[src/rtl/mult_pkg.sv]
// Shared types and defaults for the array-multiplier operand sequencer.
package mult_pkg;

    localparam int MULT_N_DEFAULT      = 4;
    localparam int MULT_SETTLE_DEFAULT = 2;

    typedef logic [1:0] mult_seq_state_t;

    localparam mult_seq_state_t IDLE   = 2'd0;
    localparam mult_seq_state_t SETTLE = 2'd1;
    localparam mult_seq_state_t HOLD   = 2'd2;

endpackage

[src/rtl/mult_operand_sequencer_settle_counter.sv]
// Loadable down-counter; done flags the last settle cycle (count == 1).
module settle_counter #(
    parameter int W = 2
) (
    input  logic         clk,
    input  logic         reset,
    input  logic         load,
    input  logic [W-1:0] load_val,
    input  logic         en,
    output logic         done
);

    logic [W-1:0] cnt_q;
    logic [W-1:0] cnt_d;

    // Saturates at zero; only a load restarts it.
    always_comb begin
        cnt_d = cnt_q;
        if (load) begin
            cnt_d = load_val;
        end else if (en && (cnt_q != '0)) begin
            cnt_d = cnt_q - W'(1);
        end
    end

    always_ff @(posedge clk) begin
        if (reset) begin
            cnt_q <= '0;
        end else begin
            cnt_q <= cnt_d;
        end
    end

    assign done = (cnt_q == W'(1));

endmodule

[src/rtl/mult_operand_sequencer.sv]
// Operand launch / product capture around a combinational array multiplier.
// Optional product self-check enabled by defining MULT_SELFCHECK_EN.
module mult_operand_sequencer
    import mult_pkg::*;
#(
    parameter int N             = MULT_N_DEFAULT,
    parameter int SETTLE_CYCLES = MULT_SETTLE_DEFAULT
) (
    input  logic           clk,
    input  logic           reset,
    input  logic           in_valid,
    output logic           in_ready,
    input  logic [N-1:0]   inputM,
    input  logic [N-1:0]   inputQ,
    output logic [N-1:0]   array_M,
    output logic [N-1:0]   array_Q,
    input  logic [2*N-1:0] array_P,
    output logic           out_valid,
    input  logic           out_ready,
    output logic [2*N-1:0] product,
    output logic           busy,
    output logic           mismatch
);

    localparam int CW = $clog2(SETTLE_CYCLES + 1);

    mult_seq_state_t state_q, state_d;
    logic [N-1:0]    m_q, m_d;
    logic [N-1:0]    q_q, q_d;
    logic [2*N-1:0]  prod_q, prod_d;
    logic            cnt_load;
    logic            cnt_en;
    logic            cnt_done;
    logic            capture;

    assign cnt_load = (state_q == IDLE) && in_valid;
    assign cnt_en   = (state_q == SETTLE);
    assign capture  = (state_q == SETTLE) && cnt_done;

    settle_counter #(
        .W (CW)
    ) u_settle (
        .clk      (clk),
        .reset    (reset),
        .load     (cnt_load),
        .load_val (CW'(SETTLE_CYCLES)),
        .en       (cnt_en),
        .done     (cnt_done)
    );

    always_comb begin
        state_d = state_q;
        m_d     = m_q;
        q_d     = q_q;
        prod_d  = prod_q;
        case (state_q)
            IDLE: begin
                if (in_valid) begin
                    m_d     = inputM;
                    q_d     = inputQ;
                    state_d = SETTLE;
                end
            end
            SETTLE: begin
                if (cnt_done) begin
                    prod_d  = array_P;
                    state_d = HOLD;
                end
            end
            HOLD: begin
                if (out_ready) begin
                    state_d = IDLE;
                end
            end
            default: state_d = IDLE;
        endcase
    end

    always_ff @(posedge clk) begin
        if (reset) begin
            state_q <= IDLE;
            m_q     <= '0;
            q_q     <= '0;
            prod_q  <= '0;
        end else begin
            state_q <= state_d;
            m_q     <= m_d;
            q_q     <= q_d;
            prod_q  <= prod_d;
        end
    end

`ifdef MULT_SELFCHECK_EN
    logic [2*N-1:0] ref_p;
    logic           mis_q;

    assign ref_p = (2*N)'(m_q) * (2*N)'(q_q);

    // Sticky: once the array disagrees, keep flagging until reset.
    always_ff @(posedge clk) begin
        if (reset) begin
            mis_q <= 1'b0;
        end else if (capture && (array_P != ref_p)) begin
            mis_q <= 1'b1;
        end
    end

    assign mismatch = mis_q;
`else
    logic unused_capture;
    assign unused_capture = capture;
    assign mismatch       = 1'b0;
`endif

    assign in_ready  = (state_q == IDLE);
    assign out_valid = (state_q == HOLD);
    assign busy      = (state_q != IDLE);
    assign array_M   = m_q;
    assign array_Q   = q_q;
    assign product   = prod_q;

endmodule

[config.mk]
export PLATFORM = asap7
export DESIGN_NAME = mult_operand_sequencer
export DESIGN_NICKNAME = d
export VERILOG_FILES = /design/src/rtl/mult_pkg.sv /design/src/rtl/mult_operand_sequencer_settle_counter.sv /design/src/rtl/mult_operand_sequencer.sv
export SDC_FILE = /design/constraint.sdc
export NUM_CORES = 1
export LEC_CHECK = 0
export BUFFER_PORTS_ARGS = -buffer_cell BUFx2_ASAP7_75t_R
export CAP_MARGIN = 25
export CORE_AREA = 1 1 6.2 8.9
export CORNER = TC
export CTS_CLUSTER_DIAMETER = 25
export DETAILED_ROUTE_END_ITERATION = 7
export DIE_AREA = 0 0 7.2 9.9
export GPL_ROUTABILITY_DRIVEN = 0
export PLACE_DENSITY_LB_ADDON = 0.1
export REMOVE_ABC_BUFFERS = 1
export SLEW_MARGIN = 20
export SYNTH_ARGS = -nofsm -noshare
export SYNTH_HDL_FRONTEND = slang
export SYNTH_SLANG_ARGS = --single-unit
[constraint.sdc]
# times in ps, capacitances in fF
create_clock -name clk -period 583 [get_ports clk]
set_clock_uncertainty 10 [all_clocks]
set_input_delay 145.75 -clock clk [delete_from_list [all_inputs] [get_ports clk]]
set_output_delay 145.75 -clock clk [all_outputs]
set_load 3 [all_outputs]
==> results_dict.tcl, run 1 <==
set metrics [dict create \
    h-tree-depth 1 \
    synth.avg_cell_area_sq_um 0.131 \
    ys_seq_area_share_pct 45.6 \
    hold_viol_final 0 \
    p_per_area_nw_per_um2 4500 \
    worst_slack_ps 209 \
    firstDrtPassIters 2 \
    ys_warn_count 1 \
    crit_path_end_kind "output port" \
    grt_remaining_overflow 0 \
    cts_resized 0 \
    drive_gt1_share_pct 48.1 \
    postCtsSetupBuffers 0 \
    wire_per_inst_microns 1.35 \
    dp_slack_ps 263 \
    drcViolationCount 0 \
    synth-seq-cells 20 \
    hp-class "flop to flop" \
    p_total_mw 0.0755 \
    tritoncts "built" \
    fmax_mhz 2670 \
    path_delay_family "flip-flops" \
    finalSetupViolCount 0 \
    placed_cell_area_sq_um 16.5 \
    coreArea_sq_um 38.8 \
    synth.distinct_cells 22 \
    clkTransAtPathRegs_ps 32 \
    fp-row-count 28 \
    drv_cap 0 \
    dp_hpwl_microns 200 \
    fin_util_pct 43.2 \
    cts_buffer_depth 2 \
    slew_violations 0 \
    initialDrtViolationCount 19 \
    postCtsHoldBufs 0 \
    cts-root-buf "BUFx2" \
    io_buffers 38 \
    syn_to_final_growth_pct 31.0 \
    slew_headroom_pct 62.4 \
    path_max_fanout 10 \
    grt_setup_unrepaired "false" \
    cts.sinks 20 \
    die_h_microns 9.90 \
    setup_tns_ps 0 \
    tightestPinTransition_ps 120 \
    path_buf_inv 2 \
    ant_nets 0 \
    grt_max_degree 20 \
    insertion_delay_ps 45 \
    crit_type "flop to output port" \
    period_needed_ps 374 \
    num-nets-final 155 \
    ioPinCount 40 \
    ff2ff_setup_slack_ps 334 \
    arrival_ps 219 \
    post-route-period-util_pct 64.2 \
    netlist_instances 98 \
    via_count 952 \
    slowest_stage "DFFHQNx1" \
    diodes 0 \
    grt_pass1_vias 968 \
    fin_area_sq_um 16.8 \
    routed_wl_microns 255 \
    outcome "complete, no violations" \
    die_w_microns 7.20 \
    grt_pass1_wl_microns 417 \
    netlist_area_sq_um 12.8 \
    cpPeakStageDelay_ps 93 \
    track_usage_pct 4.63 \
    crit_path_start_kind "flop" \
    peakVddDrop_mv 1.83 \
    dieArea_sq_um 71.3 \
    numCtsBuffers 3 \
    start_util_pct 33.0 \
    worstPathCellList "INVx3 > AND2x2 > BUFx2" \
    crit_required_ps 427 \
    p_leak_nw 13.8 \
    vias_per_cell 5.04 \
]
-- synthesized netlist by cell type (all sizes together) --
cell    number  area (sq um)
NAND3        1         0.292
AND2         1        0.0875
OA21         2         0.204
TIELO        1        0.0437
INV         23          1.05
NOR2         1        0.0875
AND4         1         0.102
OAI21        1         0.117
NAND2       10         0.875
AO32         1         0.117
OR2          1        0.0875
OR3          1        0.0875
AO21         1        0.0875
BUF          6         0.656
OA211       16          1.87
OR5          8         0.933
DFFHQN      20          5.83
OR4          1         0.102
AND3         2         0.175
-- metal layers --
metal | routed length, microns | global-route usage [%] | share of wire (%) | up-vias
M7 | 0 | 0 | 0 | -
M6 | 0 | 0 | 0 | 0
M5 | 22 | 3.11 | 8.6 | 0
M4 | 28 | 2.44 | 11 | 25
M3 | 112 | 8.30 | 44 | 57
M2 | 92 | 9.12 | 36 | 467
M1 | - | - | - | 403
-- worst paths after layout --
kind	start	end	cells past startpoint
max reg2reg	state_q[0]	product[5]	3
min reg2reg	product[7]	product[7]	2
max	state_q[1]	out_valid	3
min	product[7]	product[7]	2
-- worst min-delay path, stage by stage (launching register included) --
cell and delay [ps]:
DFFHQNx1 52, INVx1 10, OA211x2 31
-- cells by family after synthesis --
group                  Yosys count  share of synthesized area, %
buffers and inverters           29                          13.3
and+or+nand+nor                 27                          22.1
AOI/OAI and AO/OA               21                          18.7
DFF                             20                          45.6
other                            1                         0.342
-- layout by cell type, fill, tap and decap left out, drive strengths merged --
cell    Yosys  final
OA21        2      2
AND2        1      1
OR3         1      1
AND3        2      2
AO21        1      1
OAI21       1      1
OR5         8      8
OR4         1      1
TIELO       1      1
AO32        1      1
AND4        1      1
BUF         6     41
NOR2        1      1
OA211      16     16
NAND3       1      1
DFFHQN     20     20
INV        23     23
NAND2      10     10
OR2         1      1
-- layout make-up --
cell class / instances / area, sq um
Fill cell: 213 / 22.0
Timing Repair Buffer: 38 / 2.77
Tie cell: 1 / 0.0437
Inverter: 23 / 1.05
Sequential cell: 20 / 5.83
Multi-Input combinational cell: 48 / 5.22
Tap cell: 56 / 1.63
Clock buffer: 3 / 0.219
-- per-stage QoR --
step | instances | hold WS, ps
final | 189 | 65.3
after global routing | 189 | 65.9
after CTS | 189 | 65.8
after detailed placement | 186 | 65.8
after global placement | 186 | 65.5
after floorplan | 92 | 65.0
-- registers in the layout (all words and copies together) (netlist names) --
signal	count
array_M	4
state_q	2
u_settle.cnt_q	2
product	8
array_Q	4
-- power by group --
group          switching, mW  internal (mW)
Combinational        0.00685        0.00661
Sequential           0.00225         0.0428
Clock                 0.0116        0.00540
Total                 0.0207         0.0548
(Power assumes the default switching activity.)
==> inputs of run 2 (changes only) <==
==> constraint.sdc (replaced) <==
# times in ps, capacitances in fF
create_clock -name clk -period 360 [get_ports clk]
set_clock_uncertainty 10 [all_clocks]
set_input_delay 90 -clock clk [delete_from_list [all_inputs] [get_ports clk]]
set_output_delay 90 -clock clk [all_outputs]
set_load 3 [all_outputs]
==> run 2 against run 1 <==
Effect of this change: hold slack worse by 7.4 ps; final cell count increased by 0.53%; routed wire length grew 1.2%; clock power rose by 97%; largest cell class unchanged; largest power group unchanged.
==> results_dict.tcl, run 2 (synthesized netlist as in run 1, its figures left out) <==
set metrics [dict create \
    outcome "complete, no violations" \
    dp.cells 186 \
    hold_viol_final 0 \
    ioPinCount 40 \
    grt_setup_unrepaired "false" \
    ff2ff_setup_slack_ps 108 \
    tightestPinTransition_ps 121 \
    num-nets-final 155 \
    via_count 924 \
    dp_hpwl_microns 200 \
    finalSetupViolCount 0 \
    worstPathCellList "NAND2x1 > INVx1 > BUFx2" \
    drv_cap 0 \
    initialDrtViolationCount 24 \
    syn_to_final_growth_pct 31.9 \
    p_per_area_nw_per_um2 7600 \
    io_buffers 38 \
    slew_violations 0 \
    slowest_stage "DFFHQNx1" \
    cts_resized 0 \
    postCtsHoldBufs 0 \
    numCtsBuffers 3 \
    largest_reg_flops 8 \
    peakVddDrop_mv 2.76 \
    crit_required_ps 260 \
    path_max_fanout 16 \
    post-route-period-util_pct 88.8 \
    nFillCells 231 \
    drive_gt1_share_pct 48.5 \
    insertion_delay_ps 47 \
    drcViolationCount 0 \
    fmax_mhz 3130 \
    postCtsSetupBuffers 0 \
    grt_remaining_overflow 0 \
    cts_buffer_depth 2 \
    final_cell_mix "BUFx2, INVx1, DFFHQNx1, OA211x2, NAND2x1" \
    final_common_cell "BUFx2" \
    grt_max_degree 20 \
    crit_path_end_kind "output port" \
    cts-root-buf "BUFx2" \
    ant_nets 0 \
    cts.sinks 20 \
    tritoncts "built" \
    coreArea_sq_um 38.8 \
    drt-m2-wl_microns 94 \
    wire_per_inst_microns 1.36 \
    start_util_pct 33.0 \
    crit_path_start_kind "flop" \
    fp-row-count 28 \
    slew_headroom_pct 62.1 \
    wl_m4_microns 25 \
    arrival_ps 220 \
    setup_tns_ps 0 \
    vias_per_cell 4.86 \
    firstDrtPassIters 3 \
    diodes 0 \
    die_h_microns 9.90 \
    wl_m3_microns 114 \
    die_w_microns 7.20 \
    grt_pass1_wl_microns 404 \
    final_cells 190 \
    routed_wl_microns 258 \
    h-tree-depth 1 \
    crit_type "flop to output port" \
    multiInputGateArea_sq_um 5.22 \
    period_needed_ps 320 \
    hp-class "input port to flop" \
    dieArea_sq_um 71.3 \
    clkTransAtPathRegs_ps 34 \
    grt_pass1_vias 972 \
    track_usage_pct 4.46 \
    seq_area_sq_um 5.83 \
    p_leak_nw 13.9 \
    cpPeakStageDelay_ps 103 \
]
[run 2: changes by cell type in the layout (fill, tap and decap cells not counted), sizes merged]
| cell | change |
|---|---|
| BUF | +1 |
[run 2: metrics by stage]
step / power (mW) / instance area (sq um) / worst slack, ps / utilization (%) / hold slack, ps
2_1_floorplan: 0.0890 / 12.1 / 100 / - / 65.0
3_3_place_gp: 0.0977 / 16.5 / 99.5 / 42.7 / 65.3
3_5_place_dp: 0.0978 / 16.5 / 96.5 / 42.7 / 65.9
4_1_cts: 0.129 / 16.9 / 38.5 / 43.5 / 56.4
5_1_grt: 0.132 / 16.9 / 30.6 / 43.5 / 55.3
6_report: 0.128 / 16.9 / 40.2 / 43.5 / 57.9
[run 2: layout make-up]
cell class | instances | area share [%]
Tap cell | 56 | 9.67
Clock buffer | 4 | 1.99
Sequential cell | 20 | 34.5
Inverter | 23 | 6.22
Tie cell | 1 | 0.259
Multi-Input combinational cell | 48 | 30.9
Timing Repair Buffer | 38 | 16.4
[run 2: critical path, delay by kind of cell (launching register included)]
kind	cells	cell delay [ps]
buffers and inverters	2	36
flip-flops	1	103
AND/OR/NAND/NOR	1	32
[run 2: final timing paths]
kind	start	to	cells after the start
max	state_q[0]	in_ready	3
min	reset	u_settle.cnt_q[0]	3
max reg2reg	state_q[0]	product[3]	3
min reg2reg	product[0]	product[0]	2
[run 2: per-layer routing]
layer | global-route usage (%) | part of all wire (%) | vias to the layer above
M3 | 8.04 | 44 | 53
M1 | - | - | 404
M2 | 8.69 | 36 | 442
M7 | 0 | 0 | -
M4 | 2.03 | 9.7 | 25
M6 | 0 | 0 | 0
M5 | 3.34 | 9.3 | 0
[run 2: report_power, final]
part | internal [mW] | switching [mW] | total [mW] | leakage [nW]
clock | 0.0137 | 0.0198 | 0.0335 | 0.341
combinational | 0.0107 | 0.0112 | 0.0219 | 9.14
sequential | 0.0693 | 0.00361 | 0.0729 | 4.46
total | 0.0937 | 0.0346 | 0.128 | 13.9
==> inputs of run 3 (changes only) <==
--- a/config.mk
+++ b/config.mk
@@ -5,13 +5,13 @@
 export SDC_FILE = /design/constraint.sdc
 export NUM_CORES = 1
 export LEC_CHECK = 0
-export BUFFER_PORTS_ARGS = -buffer_cell BUFx2_ASAP7_75t_R
 export CAP_MARGIN = 25
-export CORE_AREA = 1 1 6.2 8.9
+export CORE_AREA = 1 1 5.8 6
 export CORNER = TC
 export CTS_CLUSTER_DIAMETER = 25
 export DETAILED_ROUTE_END_ITERATION = 7
-export DIE_AREA = 0 0 7.2 9.9
+export DIE_AREA = 0 0 6.8 7
+export DONT_BUFFER_PORTS = 1
 export GPL_ROUTABILITY_DRIVEN = 0
 export PLACE_DENSITY_LB_ADDON = 0.1
 export REMOVE_ABC_BUFFERS = 1
@@ -19,3 +19,4 @@
 export SYNTH_ARGS = -nofsm -noshare
 export SYNTH_HDL_FRONTEND = slang
 export SYNTH_SLANG_ARGS = --single-unit
+export TNS_END_PERCENT = 30
==> run 3 against run 2 <==
Effect of this change: die area down 33%; sequential power down 1%; hold slack worse by 21 ps; clock-buffer cell count down 1; sequential share of layout area up 8.7 points; first-iteration DRC count up 79%; largest power group unchanged; via count down 8.8%; highest routed layer unchanged; largest cell class unchanged; utilization up 15 points.
==> results_dict.tcl, run 3 (synthesized netlist as in run 1, its figures left out) <==
set metrics [dict create \
    crit_path_end_kind "output port" \
    p_leak_nw 10.6 \
    dp_hpwl_microns 161 \
    m3_usage_pct 9.85 \
    ff2ff_setup_slack_ps 141 \
    drt-m2-wl_microns 77 \
    tightestPinTransition_ps 102 \
    crit_type "flop to output port" \
    ant_nets 0 \
    routed_wl_microns 219 \
    period_needed_ps 311 \
    h-tree-depth 1 \
    hp-class "input port to flop" \
    die_h_microns 7 \
    num-nets-final 118 \
    postCtsSetupBuffers 0 \
    start_util_pct 55.4 \
    largest_reg_flops 8 \
    track_usage_pct 6.11 \
    post-route-period-util_pct 86.4 \
    peakVddDrop_mv 2.46 \
    final_common_cell "INVx1" \
    top_usage_layer "M2" \
    hp-start "reset" \
    diodes 0 \
    drive_gt1_share_pct 28.1 \
    finalSetupViolCount 0 \
    reg2reg_from "u_settle.cnt_q[0]" \
    timing.rr.end "product[1]" \
    fp-row-count 18 \
    initialDrtViolationCount 43 \
    worst_slack_ps 49.0 \
    holdPathStages 2 \
    wl_m4_microns 25 \
    io_buffers 0 \
    crit_required_ps 260 \
    grt_max_degree 20 \
    syn_to_final_growth_pct 5.47 \
    die_w_microns 6.80 \
    tritoncts "built" \
    setup_tns_ps 0 \
    nFillCells 119 \
    hold_end "u_settle.cnt_q[0]" \
    insertion_delay_ps 45 \
    reg2reg_depth 3 \
    wire_per_inst_microns 1.66 \
    drv_cap 0 \
    arrival_ps 211 \
    coreArea_sq_um 23.1 \
    clkTransAtPathRegs_ps 32 \
    cts-root-buf "BUFx2" \
    ioPinCount 40 \
    dieArea_sq_um 47.6 \
    dp_slack_ps 104 \
    grt_pass1_wl_microns 364 \
    postCtsHoldBufs 0 \
    cts_resized 0 \
    final_cell_mix "INVx1, DFFHQNx1, OA211x2, NAND2x1, OR5x1" \
    m4_usage_pct 3.34 \
    firstDrtPassIters 4 \
    outcome "complete, no violations" \
    slew_violations 0 \
    p_per_area_nw_per_um2 8560 \
    grt_remaining_overflow 0 \
    fmax_mhz 3220 \
    grt_pass1_vias 858 \
    startpoint "state_q[1]" \
    via_count 843 \
    hold_viol_final 0 \
    crit_path_start_kind "flop" \
    slew_headroom_pct 68.2 \
    cts_buffer_depth 2 \
    path_max_fanout 7 \
    vias_per_cell 6.39 \
    grt_setup_unrepaired "false" \
    groute.layer.m2.usage_pct 12.8 \
    wl_m3_microns 90 \
    cts.sinks 20 \
    drcViolationCount 0 \
    numCtsBuffers 3 \
    fin_util_pct 58.5 \
]
run 3: cell types whose count changed in the layout (fill, tap and decap cells not counted), sizes merged:
cell	change
BUF	-38
run 3: power breakdown:
part | total [mW] | leakage [nW] | internal [mW] | switching (mW)
combinational | 0.0161 | 5.90 | 0.00586 | 0.0102
sequential | 0.0719 | 4.46 | 0.0693 | 0.00262
clock | 0.0276 | 0.205 | 0.00874 | 0.0188
total | 0.116 | 10.6 | 0.0839 | 0.0317
run 3: area by class of cell:
type,instances,area [sq um],share of cell area (%)
sequential,20,5.83,43.2
tie,1,0.0437,0.324
clock buffer,3,0.219,1.62
timing repair buffer,1,0.0875,0.648
inverter,23,1.05,7.78
multi-input combinational,48,5.22,38.7
tap,36,1.05,7.78
run 3: worst max-delay path by stage:
stage          cells after the start  slack, ps       end
6_report                           2         49  in_ready
3_3_place_gp                       2        105  in_ready
5_1_grt                            2         40  in_ready
3_5_place_dp                       2        104  in_ready
2_1_floorplan                      2        100  in_ready
4_1_cts                            2         47  in_ready
run 3: critical path, cell delays in order (launching register included):
cell      delay (ps)
DFFHQNx1          89
NAND2x1           47
INVx1             29
run 3: metrics by stage:
| stage | hold WS (ps) | power, mW | std cells | instance area [sq um] |
|---|---|---|---|---|
| final | 37.4 | 0.116 | 132 | 13.5 |
| after global routing | 33.2 | 0.120 | 132 | 13.5 |
| after CTS | 36.4 | 0.116 | 132 | 13.5 |
| after detailed placement | 68.3 | 0.0909 | 129 | 13.3 |
| after global placement | 68.4 | 0.0909 | 129 | 13.3 |
| after floorplan | 65.0 | 0.0890 | 92 | 12.1 |
run 3: layer usage:
layer  share of wire [%]  vias to the layer above
M7                     0                        -
M6                     0                        0
M5                    12                        0
M4                    11                       29
M3                    41                       63
M2                    35                      422
M1                     -                      329
